[src/rtl/alu_operand_loader.sv]
// Operand input stage for the ALU. Pressing the load button captures operand A, then
// operand B, then the opcode from the switches. The clear button empties the set.
module alu_operand_loader #(
  parameter int unsigned WIDTH           = 4,
  parameter int unsigned OP_W            = 4,
  parameter int unsigned DEBOUNCE_CYCLES = 500000
) (
  input  logic             clk,
  input  logic             rst_n,
  input  logic [WIDTH-1:0] sw_i,
  input  logic             btn_load_i,
  input  logic             btn_clear_i,
  output logic [WIDTH-1:0] a_o,
  output logic [WIDTH-1:0] b_o,
  output logic [OP_W-1:0]  op_o,
  output logic             valid_o,
  output logic [1:0]       state_o
);

  localparam int unsigned CntW = (DEBOUNCE_CYCLES > 1) ? $clog2(DEBOUNCE_CYCLES) : 1;
  localparam logic [CntW-1:0] CntMax = CntW'(DEBOUNCE_CYCLES - 1);

  typedef enum logic [1:0] {
    StA     = 2'b00,
    StB     = 2'b01,
    StOp    = 2'b10,
    StReady = 2'b11
  } state_e;

  // Bit 0 is the load button, bit 1 the clear button.
  logic [1:0]      btn_raw;
  logic [1:0]      sync1_q, sync2_q;
  logic [1:0]      deb_q, deb_d;
  logic [1:0]      deb_dly_q;
  logic [CntW-1:0] cnt_q [2];
  logic [CntW-1:0] cnt_d [2];
  logic            load_pulse, clear_pulse;

  state_e           state_q, state_d;
  logic [WIDTH-1:0] a_q, a_d;
  logic [WIDTH-1:0] b_q, b_d;
  logic [OP_W-1:0]  op_q, op_d;
  logic             valid_q, valid_d;

  assign btn_raw = {btn_clear_i, btn_load_i};

  // A level is accepted only after DEBOUNCE_CYCLES consecutive differing samples.
  always_comb begin
    deb_d = deb_q;
    for (int i = 0; i < 2; i++) begin
      cnt_d[i] = '0;
      if (sync2_q[i] != deb_q[i]) begin
        if (cnt_q[i] == CntMax) begin
          deb_d[i] = ~deb_q[i];
        end else begin
          cnt_d[i] = cnt_q[i] + CntW'(1);
        end
      end
    end
  end

  always_ff @(posedge clk or negedge rst_n) begin
    if (!rst_n) begin
      sync1_q   <= '0;
      sync2_q   <= '0;
      deb_q     <= '0;
      deb_dly_q <= '0;
      for (int i = 0; i < 2; i++) begin
        cnt_q[i] <= '0;
      end
    end else begin
      sync1_q   <= btn_raw;
      sync2_q   <= sync1_q;
      deb_q     <= deb_d;
      deb_dly_q <= deb_q;
      for (int i = 0; i < 2; i++) begin
        cnt_q[i] <= cnt_d[i];
      end
    end
  end

  assign load_pulse  = deb_q[0] & ~deb_dly_q[0];
  assign clear_pulse = deb_q[1] & ~deb_dly_q[1];

  always_comb begin
    state_d = state_q;
    a_d     = a_q;
    b_d     = b_q;
    op_d    = op_q;
    valid_d = valid_q;
    if (clear_pulse) begin
      // Clear takes priority over a coincident load.
      state_d = StA;
      a_d     = '0;
      b_d     = '0;
      op_d    = '0;
      valid_d = 1'b0;
    end else if (load_pulse) begin
      unique case (state_q)
        StA: begin
          a_d     = sw_i;
          state_d = StB;
        end
        StB: begin
          b_d     = sw_i;
          state_d = StOp;
        end
        StOp: begin
          op_d    = sw_i[OP_W-1:0];
          valid_d = 1'b1;
          state_d = StReady;
        end
        StReady: begin
          // New A restarts the sequence; B and opcode are kept until overwritten.
          a_d     = sw_i;
          valid_d = 1'b0;
          state_d = StB;
        end
        default: state_d = StA;
      endcase
    end
  end

  always_ff @(posedge clk or negedge rst_n) begin
    if (!rst_n) begin
      state_q <= StA;
      a_q     <= '0;
      b_q     <= '0;
      op_q    <= '0;
      valid_q <= 1'b0;
    end else begin
      state_q <= state_d;
      a_q     <= a_d;
      b_q     <= b_d;
      op_q    <= op_d;
      valid_q <= valid_d;
    end
  end

  assign a_o     = a_q;
  assign b_o     = b_q;
  assign op_o    = op_q;
  assign valid_o = valid_q;
  assign state_o = state_q;

endmodule

[config.mk]
export PLATFORM = asap7
export DESIGN_NAME = alu_operand_loader
export DESIGN_NICKNAME = d
export VERILOG_FILES = /design/src/rtl/alu_operand_loader.sv
export SDC_FILE = /design/constraint.sdc
export NUM_CORES = 1
export LEC_CHECK = 0
export CORE_ASPECT_RATIO = 1.75
export CORE_UTILIZATION = 56
export CORNER = BC
export DETAILED_ROUTE_END_ITERATION = 8
export DONT_BUFFER_PORTS = 1
export PLACE_DENSITY = 0.77
export SYNTH_ARGS = -nofsm -noshare
export SYNTH_HDL_FRONTEND = slang
export SYNTH_SLANG_ARGS = --single-unit
[constraint.sdc]
# times in ps, capacitances in fF
create_clock -name clk -period 220 [get_ports clk]
set_input_delay 11 -clock clk [delete_from_list [all_inputs] [get_ports clk]]
set_output_delay 11 -clock clk [all_outputs]
set_load 1 [all_outputs]
==> summary.txt, run 1 <==
=================================================================================
Flop2flop setup slack                                                        2 ps
Count of warnings emitted by yosys                                              1
Cell family with the largest share of critical-path delay            simple AND/OR/NAND/NOR gates
Setup repair after global routing missed its margin                           yes
Top cells by count, synth                                            61 x DFFASRHQNx1, 33 x NAND2x1, 31 x INVx1
Routability cong.                                                           0.536
Detail Route M4 WL                                                          56 um
Quantity of gates resized following cts                                         0
Power Dens Cells                                                     12700 mW/mm2
Final setup vio count                                                           0
Area share of the largest cell type after synthesis                         0.560
Via count of the first global-routing pass                                   2616
Slowest stage cell, crit path                                         DFFASRHQNx1
Cell area after synthesis                                                41.3 um2
Avg WL per Cell                                                           1.46 um
Slew headroom                                                               0.371
Max Buffers Root-to-Sink                                                        2
Pin count of the biggest net entering global routing                           62
Leading cell types by total area after synthesis                     DFFASRHQNx1 56%, NAND2x1 7.0%, AND3x1 5.9%
Number of instances in the synthesized netlist                                259
Area added between synthesis and finish                                     25.2%
Type of the setup path with the least slack                            reg -> reg
Number of clock sinks seen by CTS                                              61
Final hold violation count                                                      0
Count of maximum capacitance violations                                         0
Area leader, netlist                                                  DFFASRHQNx1
Post-Place Worst Slack                                                    4.57 ps
Clock root buffer                                                           BUFx4
Post-synthesis async set-or-reset flop share                                 1.00
Die outline width                                                         8.49 um
Avg Synthesized Cell Area                                               0.159 um2
H-tree depth                                                                    3
Final worst slack                                                         1.54 ps
Actual transition at the worst max-transition pin                          201 ps
Minimum clock period after layout                                          218 ps
IO Port Bufs                                                                    0
Leading register cell type out of synthesis                           DFFASRHQNx1
Fraction of final layout cells sized beyond drive strength 1                0.320
Cell chain of the critical path                                      OR5x2 -> OR4x1 -> OR4x2 -> XOR2x2 -> AND2x2
Final antenna-violating net count                                               0
Element type at the critical path end                                        flop
Max Freq                                                                 4580 MHz
Placed wire-length estimate                                                452 um
FF+latch count, synth                                                          61
First-pass iteration count of the detailed router                               4
PnR Total Power                                                          0.657 mW
Post-synthesis cell type count                                                 24
Overall die height                                                        13.4 um
Wire length on M2                                                          232 um
Share of the core filled with cells                                         0.726
Wirelength, routed                                                         671 um
Number of remaining DRC errors                                                  0
Outcome                                                              finished clean
Dominant cell by count in the synthesized netlist                     DFFASRHQNx1
Cell total after placement                                                    416
Total core area                                                          71.1 um2
Final antenna diode count                                                       0
DIE AREA                                                                  113 um2
DR vias/cell                                                                 5.94
Final worst path period share                                               0.993
Initial standard-cell utilization of the core                               0.580
Classification of the worst-slack hold path                           in -> async
Reported leakage power                                                    25.0 nW
Number of buffers added by the clock tree synthesis step                        9
Sequential cell area fraction in the yosys report                           0.560
Detailed-route via count                                                     2733
Detailed Route Iter0 Violations                                                52
Fin Clk Skew                                                              2.96 ps
Required arrival time at the worst endpoint                                252 ps
Worst-skew pair later-pin latency                                           46 ps
Global-route wire length before repair                                    1150 um
Remaining global-route overflow                                                 0
Total track usage                                                          0.0812
Detailed-routed wire length on M3                                          359 um
Clock slew seen by the registers of the worst setup and hold paths          16 ps
Number of standard cells in the final layout excluding fillers                460
Floorplan row count                                                            41
Number of buffers and inverters on the critical path                            0
Max-slew violations                                                             0
CTS tree                                                                    built
Number of nets at the end of the flow                                         381
Critical-path maximum fanout                                                    5
Number of I/O pins                                                             23
Startpoint kind of the worst setup timing path                               flop
Arrival time at the worst endpoint                                         251 ps
Maximum VDD drop                                                          3910 uV
Stage delay of the slowest cell on the critical path                        43 ps
=================================================================================
==> timing repair <==
action | CTS | global route
hold buffers | 27 | 0
endpoints found under the hold margin | 75 | 0
setup buffers | 0 | 1
setup endpoints to repair | 0 | 2
==> per-layer routing <==
metal	GRT usage	vias up	part of all wire
M7	0	-	0
M3	0.171	146	0.54
M4	0.0297	20	0.083
M2	0.161	1521	0.35
M6	0	0	0
M5	0.0377	0	0.033
M1	-	1046	-
==> through the flow <==
stage	hold WS (ps)	setup TNS [ps]	area (um2)
2_1_floorplan	-5.90	-64.6	43.9
3_3_place_gp	-4.79	0	47.6
3_5_place_dp	-4.75	0	47.6
4_1_cts	5.94	0	51.6
5_1_grt	2.00	-1.21	51.7
6_report	0.182	0	51.7
==> cells in the final DEF (no fill, tap or decap) <==
cell / count
AND2x2: 12
AND3x1: 28
AND3x2: 1
AND4x1: 1
AO21x1: 2
BUFx12: 1
BUFx2: 27
BUFx3: 22
BUFx4: 9
BUFx8: 4
DFFASRHQNx1: 61
INVx1: 31
INVx3: 2
NAND2x1: 33
OA211x2: 14
OA21x2: 4
OAI21x1: 11
OR2x2: 6
OR3x1: 11
OR3x2: 1
OR3x4: 3
OR4x1: 15
OR4x2: 2
OR5x1: 3
OR5x2: 1
TIEHIx1: 61
XNOR2x2: 3
XOR2x2: 9
==> report_power, final <==
part	leakage (nW)	switching (mW)	internal [mW]	total, mW
Clock	1.62	0.148	0.213	0.361
Combinational	17.2	0.0317	0.0194	0.0511
Sequential	6.18	0.00258	0.242	0.245
==> final timing paths <==
| path | from | to | cells after the start |
|---|---|---|---|
| worst max-delay path | cnt_q[23] | cnt_q[35] | 5 |
| worst min-delay path | rst_n | op_o[3] | 1 |
| worst max register to register | cnt_q[23] | cnt_q[35] | 5 |
| worst min register to register | sync1_q[0] | sync2_q[0] | 1 |
| max in group asynchronous | rst_n | cnt_q[30] | 1 |
| min in group clk | sw_i[1] | b_o[1] | 4 |
==> flip-flops by register name, indices dropped and copies added, names as in the netlist <==
name	flops
op_o	4
state_o	2
b_o	4
deb_q	2
sync1_q	2
deb_dly_q	2
sync2_q	2
valid_o	1
a_o	4
cnt_q	38
==> final cells by class <==
cell class	count	area (um2)
tap	82	2.39
multi-input combinational	160	16.2
timing repair buffer	49	3.89
clock buffer	14	1.85
sequential	61	23.1
inverter	31	1.36
fill	367	19.5
tie	61	2.67
clock inverter	2	0.146
==> kinds of logic after synthesis <==
logic type | count (synthesis) | share of synthesized area
AO/OA/AOI/OAI | 31 | 0.0848
XOR/XNOR | 12 | 0.0466
buffers and inverters | 37 | 0.0452
flip-flops | 61 | 0.560
other | 1 | 0.00106
AND/OR/NAND/NOR | 117 | 0.262
==> worst register-to-register path: stages (launching register included) <==
cell and delay (ps):
DFFASRHQNx1 43, OR5x2 41, OR4x1 38, OR4x2 42, XOR2x2 28, AND2x2 14
(Power assumes the default switching activity.)
==> inputs of run 2 (changes only) <==
--- a/config.mk
+++ b/config.mk
@@ -6,11 +6,12 @@
 export NUM_CORES = 1
 export LEC_CHECK = 0
 export CORE_ASPECT_RATIO = 1.75
+export CORE_MARGIN = 0.5
 export CORE_UTILIZATION = 56
 export CORNER = BC
 export DETAILED_ROUTE_END_ITERATION = 8
 export DONT_BUFFER_PORTS = 1
-export PLACE_DENSITY = 0.77
+export PLACE_DENSITY = 0.89
 export SYNTH_ARGS = -nofsm -noshare
 export SYNTH_HDL_FRONTEND = slang
 export SYNTH_SLANG_ARGS = --single-unit
==> summary.txt, run 2 (same netlist as run 1, synthesis figures left out) <==
=================================================================================
Outcome                                                              finished, violations left
Violations in the final reports                                      setup timing
Slowest stage cell, crit path                                         DFFASRHQNx1
Total core area                                                          71.1 um2
Critical-path maximum fanout                                                    6
Power dissipated by switching net loads                                  0.189 mW
Placed wire-length estimate                                                468 um
Slew headroom                                                               0.377
Number of buffers added by the clock tree synthesis step                        9
Number of nets at the end of the flow                                         380
Classification of the worst-slack hold path                           in -> async
Stage delay of the slowest cell on the critical path                        43 ps
Initial standard-cell utilization of the core                               0.580
Clock slew seen by the registers of the worst setup and hold paths          16 ps
Number of clock sinks seen by CTS                                              61
Internal power                                                           0.404 mW
Cell family with the largest share of critical-path delay            simple AND/OR/NAND/NOR gates
Final hold violation count                                                      0
Detailed-route via count                                                     2786
Placement-stage cell area                                                47.5 um2
Startpoint kind of the worst setup timing path                               flop
CP startpoint                                                           cnt_q[23]
Element type at the critical path end                                        flop
Switching part of the total                                                 0.319
Overall die height                                                        12.4 um
Count of maximum capacitance violations                                         0
Floorplan row count                                                            41
Number of I/O pins                                                             23
Die outline width                                                         7.49 um
Setup repair after global routing missed its margin                           yes
Clock network fraction of total power                                       0.500
Seq pwr share                                                               0.413
Cell chain of the critical path                                      OR5x2 -> OR4x2 -> OR4x2 -> XOR2x2 -> AND2x2
CTS tree                                                                    built
H-tree depth                                                                    3
Detailed Route Iter0 Violations                                                84
Cell repeated most along the worst path                                     OR4x2
Final antenna diode count                                                       0
Number of buffers and inverters on the critical path                            0
Required arrival time at the worst endpoint                                251 ps
Max Buffers Root-to-Sink                                                        2
First-pass iteration count of the detailed router                               4
Final antenna-violating net count                                               0
Power Dens Cells                                                     11600 mW/mm2
Fraction of final layout cells sized beyond drive strength 1                0.321
Max-slew violations                                                             0
Number of remaining DRC errors                                                  0
Remaining global-route overflow                                                 0
Pin count of the biggest net entering global routing                           62
Worst-skew pair later-pin latency                                           46 ps
Avg WL per Cell                                                           1.56 um
Wirelength, routed                                                         714 um
Startpoint of the most critical register-to-register path               cnt_q[23]
DR vias/cell                                                                 6.07
Top library cells by usage in the layout, fill and taps aside        61 x DFFASRHQNx1, 61 x TIEHIx1, 33 x NAND2x1, 31 x INVx1, 30 x BUFx2
Area added between synthesis and finish                                     23.9%
Maximum VDD drop                                                          3280 uV
Fin Clk Skew                                                              3.09 ps
Max Freq                                                                 4540 MHz
Total track usage                                                           0.104
Clock root buffer                                                           BUFx4
Minimum clock period after layout                                          220 ps
Final instance area                                                      51.2 um2
Final worst path period share                                                1.00
Type of the setup path with the least slack                            reg -> reg
Reported leakage power                                                    24.4 nW
Arrival time at the worst endpoint                                         252 ps
IO Port Bufs                                                                    0
Register bank with the most flops                                           cnt_q
Actual transition at the worst max-transition pin                          199 ps
DIE AREA                                                                 92.5 um2
Largest register FFs                                                           38
Share of the core filled with cells                                         0.719
Global-route wire length before repair                                    1190 um
Routability cong.                                                           0.513
Comb pwr share                                                              0.087
Final setup vio count                                                           1
Via count of the first global-routing pass                                   2731
Final worst slack                                                       -0.153 ps
=================================================================================
==> run 2: routing by layer <==
layer  GRT usage  wire length, um
M7             0                0
M6             0                0
M5        0.0411               22
M4        0.0313               56
M3         0.249              431
M2         0.183              203
==> run 2: worst paths after layout <==
check	endpoint	slack [ps]	cells past startpoint
setup / recovery	cnt_q[35]	-0.2	5
hold / removal	cnt_q[14]	0.07	1
setup reg to reg	cnt_q[35]	-0.2	5
hold reg to reg	sync2_q[1]	32	1
max in group asynchronous	cnt_q[19]	178	1
min in group clk	sync1_q[0]	10	5
==> run 2: what timing repair did <==
item / 4_1_cts / 5_1_grt
hold endpoints to repair: 75 / 0
setup endpoints to repair: 3 / 1
gates resized for setup: 1 / 0
gates cloned: 0 / 0
pin swaps: 3 / 0
setup buffers: 1 / 0
hold buffers: 27 / 0
==> run 2: area by class of cell <==
cell class,instances,area (um2)
tap,82,2.39
fill,314,20.0
clock buffer,13,1.31
sequential,61,23.1
tie,61,2.67
timing repair buffer,48,3.81
clock inverter,3,0.248
multi-input combinational,160,16.3
inverter,31,1.36
==> run 2: power groups by stage <==
stage | sequential [mW] | combinational (mW) | clock [mW]
final | 0.245 | 0.0517 | 0.297
after global routing | 0.245 | 0.0545 | 0.312
after CTS | 0.245 | 0.0505 | 0.299
after detailed placement | 0.251 | 0.0331 | 0
after global placement | 0.251 | 0.0330 | 0
after floorplan | 0.254 | 0.0242 | 0
==> run 2: per-stage QoR <==
stage               worst slack [ps]  instances  setup TNS, ps  total power, mW  hold slack (ps)
finish                        -0.153        459         -0.153            0.594           0.0732
floorplan                      -15.8        319          -64.6            0.278            -5.90
CTS                             1.12        459              0            0.595             5.96
detailed placement             -3.85        415          -6.77            0.284            -5.21
global placement               0.196        415              0            0.284            -5.16
global route                   -3.45        459          -3.45            0.611             7.45
==> inputs of run 3 (changes only) <==
--- a/config.mk
+++ b/config.mk
@@ -5,13 +5,15 @@
 export SDC_FILE = /design/constraint.sdc
 export NUM_CORES = 1
 export LEC_CHECK = 0
+export ABC_AREA = 1
 export CORE_ASPECT_RATIO = 1.75
 export CORE_MARGIN = 0.5
-export CORE_UTILIZATION = 56
+export CORE_UTILIZATION = 57
 export CORNER = BC
 export DETAILED_ROUTE_END_ITERATION = 8
 export DONT_BUFFER_PORTS = 1
-export PLACE_DENSITY = 0.89
+export PLACE_DENSITY = 0.9
+export SETUP_SLACK_MARGIN = 40.0
 export SYNTH_ARGS = -nofsm -noshare
 export SYNTH_HDL_FRONTEND = slang
 export SYNTH_SLANG_ARGS = --single-unit
==> summary.txt, run 3 <==
=================================================================================
Floorplan row count                                                            44
Critical-path maximum fanout                                                   10
Detailed Route Iter0 Violations                                                82
Reported leakage power                                                    28.5 nW
Top cells by count, synth                                            61 x DFFASRHQNx1, 55 x INVx1, 49 x NAND2x1
Number of I/O pins                                                             23
Final instance area                                                      58.3 um2
Area share of the largest cell type after synthesis                         0.484
Via count of the first global-routing pass                                   3094
Overall die height                                                        13.1 um
Fraction of final layout cells sized beyond drive strength 1                0.241
Actual transition at the worst max-transition pin                          203 ps
Final hold violation count                                                      1
CTS tree                                                                    built
Power Dens Cells                                                     10900 mW/mm2
Routability cong.                                                           0.550
Detailed-route via count                                                     3138
Remaining global-route overflow                                                 0
Placement-stage cell area                                                52.9 um2
Slew headroom                                                               0.364
Post-synthesis async set-or-reset flop share                                 1.00
Total track usage                                                           0.107
Placed wire-length estimate                                                573 um
DR vias/cell                                                                 5.72
Fin Clk Skew                                                              3.41 ps
Largest register FFs                                                           38
Sequential cell area fraction in the yosys report                           0.484
Worst-skew pair later-pin latency                                           47 ps
Storage element area                                                     23.1 um2
Final worst path period share                                               0.826
Total core area                                                          81.5 um2
Required arrival time at the worst endpoint                                252 ps
Comb pwr share                                                              0.089
Power dissipated by switching net loads                                  0.214 mW
Number of instances in the synthesized netlist                                339
Maximum VDD drop                                                          3000 uV
Switching part of the total                                                 0.336
Setup repair after global routing missed its margin                           yes
Detail Route M4 WL                                                          53 um
Classification of the worst-slack hold path                           in -> async
Area of combinational cells with multiple inputs                         21.6 um2
Count of warnings emitted by yosys                                              1
IO Port Bufs                                                                    0
Cell area after synthesis                                                47.7 um2
Max Buffers Root-to-Sink                                                        2
Area leader, netlist                                                  DFFASRHQNx1
Max Freq                                                                 5500 MHz
Number of clock sinks seen by CTS                                              61
Post-synthesis cell type count                                                 25
Clock network fraction of total power                                       0.501
Avg WL per Cell                                                           1.48 um
Detailed-routed wire length on M3                                          497 um
Seq pwr share                                                               0.410
Wire length on M2                                                          236 um
Initial standard-cell utilization of the core                               0.586
Summed negative setup slack over all endpoints                               0 ps
Minimum clock period after layout                                          182 ps
Clock root buffer                                                           BUFx4
Number of remaining DRC errors                                                  0
Internal power                                                           0.422 mW
Clock slew seen by the registers of the worst setup and hold paths          18 ps
Arrival time at the worst endpoint                                         213 ps
Element type at the critical path end                                        flop
Leading cell types by total area after synthesis                     DFFASRHQNx1 48%, NAND2x1 9.0%, NOR2x1 7.7%
Count of maximum capacitance violations                                         0
Register bank with the most flops                                           cnt_q
Die outline width                                                         7.92 um
Max-slew violations                                                             0
Global-route wire length before repair                                    1340 um
Startpoint of the most critical register-to-register path                deb_q[1]
Violations in the final reports                                       hold timing
Final antenna diode count                                                       0
Number of buffers added by the clock tree synthesis step                        9
H-tree depth                                                                    3
Area added between synthesis and finish                                     22.2%
Hold Worst Slack                                                         -1.62 ps
Type of the setup path with the least slack                            reg -> reg
Top library cells by usage in the layout, fill and taps aside        61 x DFFASRHQNx1, 61 x TIEHIx1, 54 x INVx1, 49 x NAND2x1, 42 x NOR2x1
DIE AREA                                                                  104 um2
Startpoint kind of the worst setup timing path                               flop
Final antenna-violating net count                                               0
Wirelength, routed                                                         814 um
CP startpoint                                                            deb_q[1]
Number of fill cells                                                          405
Pin count of the biggest net entering global routing                           62
Outcome                                                              finished, violations left
Avg Synthesized Cell Area                                               0.141 um2
FF+latch count, synth                                                          61
Leading register cell type out of synthesis                           DFFASRHQNx1
Dominant cell by count in the synthesized netlist                     DFFASRHQNx1
Number of nets at the end of the flow                                         464
First-pass iteration count of the detailed router                               4
Final setup vio count                                                           0
=================================================================================
-- run 3: cell count changes after synthesis, sizes merged, moves of 6 or more --
cell / previous run / this run
AND2: 12 / 18
AO21: 2 / 16
AOI21: 0 / 11
INV: 31 / 62
NAND2: 33 / 53
NAND3: 0 / 7
NOR2: 0 / 49
NOR3: 0 / 6
OA211: 14 / 0
OR3: 15 / 2
OR4: 17 / 0
-- run 3: logic make-up (layout without fill, tap and decap cells) --
group,after synthesis,after routing,synth area share
compound gates,43,43,0.0971
xor+xnor,6,6,0.0202
buf+inv,63,125,0.0614
flops,61,61,0.484
other cells,1,61,0.000916
simple gates,165,165,0.336
-- run 3: stage by stage --
stage / std cells / setup slack (ps) / total power, mW / util
final: 549 / 38.2 / 0.635 / 0.716
after global routing: 549 / 34.1 / 0.652 / 0.716
after CTS: 536 / 40.3 / 0.634 / 0.702
after detailed placement: 486 / 36.3 / 0.299 / 0.649
after global placement: 486 / 41.5 / 0.298 / 0.649
after floorplan: 399 / 46.1 / 0.296 / -
-- run 3: final timing paths --
path	endpoint	slack (ps)	cells after the start
min reg2reg	sync2_q[0]	30	1
max reg2reg	cnt_q[13]	38	5
max in group asynchronous	cnt_q[14]	175	1
min in group clk	sync1_q[0]	10	5
min	b_o[1]	-2	1
max	cnt_q[13]	38	5
-- run 3: repair_timing --
item,CTS,global route
setup buffers,8,13
pin swaps,2,11
setup endpoints to repair,9,11
resized for setup,0,1
hold buffers,26,0
endpoints found under the hold margin,75,0
-- run 3: layout make-up --
| type | instances | area share |
|---|---|---|
| Sequential cell | 61 | 0.396 |
| Multi-Input combinational cell | 214 | 0.371 |
| Timing Repair Buffer | 47 | 0.0650 |
| Tap cell | 88 | 0.0440 |
| Clock inverter | 6 | 0.00900 |
| Clock buffer | 10 | 0.0197 |
| Tie cell | 61 | 0.0457 |
| Inverter | 62 | 0.0492 |
-- run 3: routing by layer --
metal  vias up  global-route usage  share of wire
M7           -                   0              0
M6           0                   0              0
M5           0              0.0455          0.034
M4          27              0.0248          0.065
M3         158               0.261           0.61
M2        1735               0.183           0.29
M1        1218                   -              -
-- run 3: power by group through the flow --
stage          Combinational [mW]  Sequential, mW  Clock, mW
6_report                   0.0563           0.261      0.319
5_1_grt                    0.0592           0.261      0.332
4_1_cts                    0.0540           0.261      0.319
3_5_place_dp               0.0304           0.268          0
3_3_place_gp               0.0301           0.268          0
2_1_floorplan              0.0284           0.268          0
-- run 3: worst max-delay path: stages (launching register included) --
cell	delay, ps
DFFASRHQNx1	51
XOR2x2	40
INVx2	15
AOI21x1	27
INVx2	17
AOI21x1	13
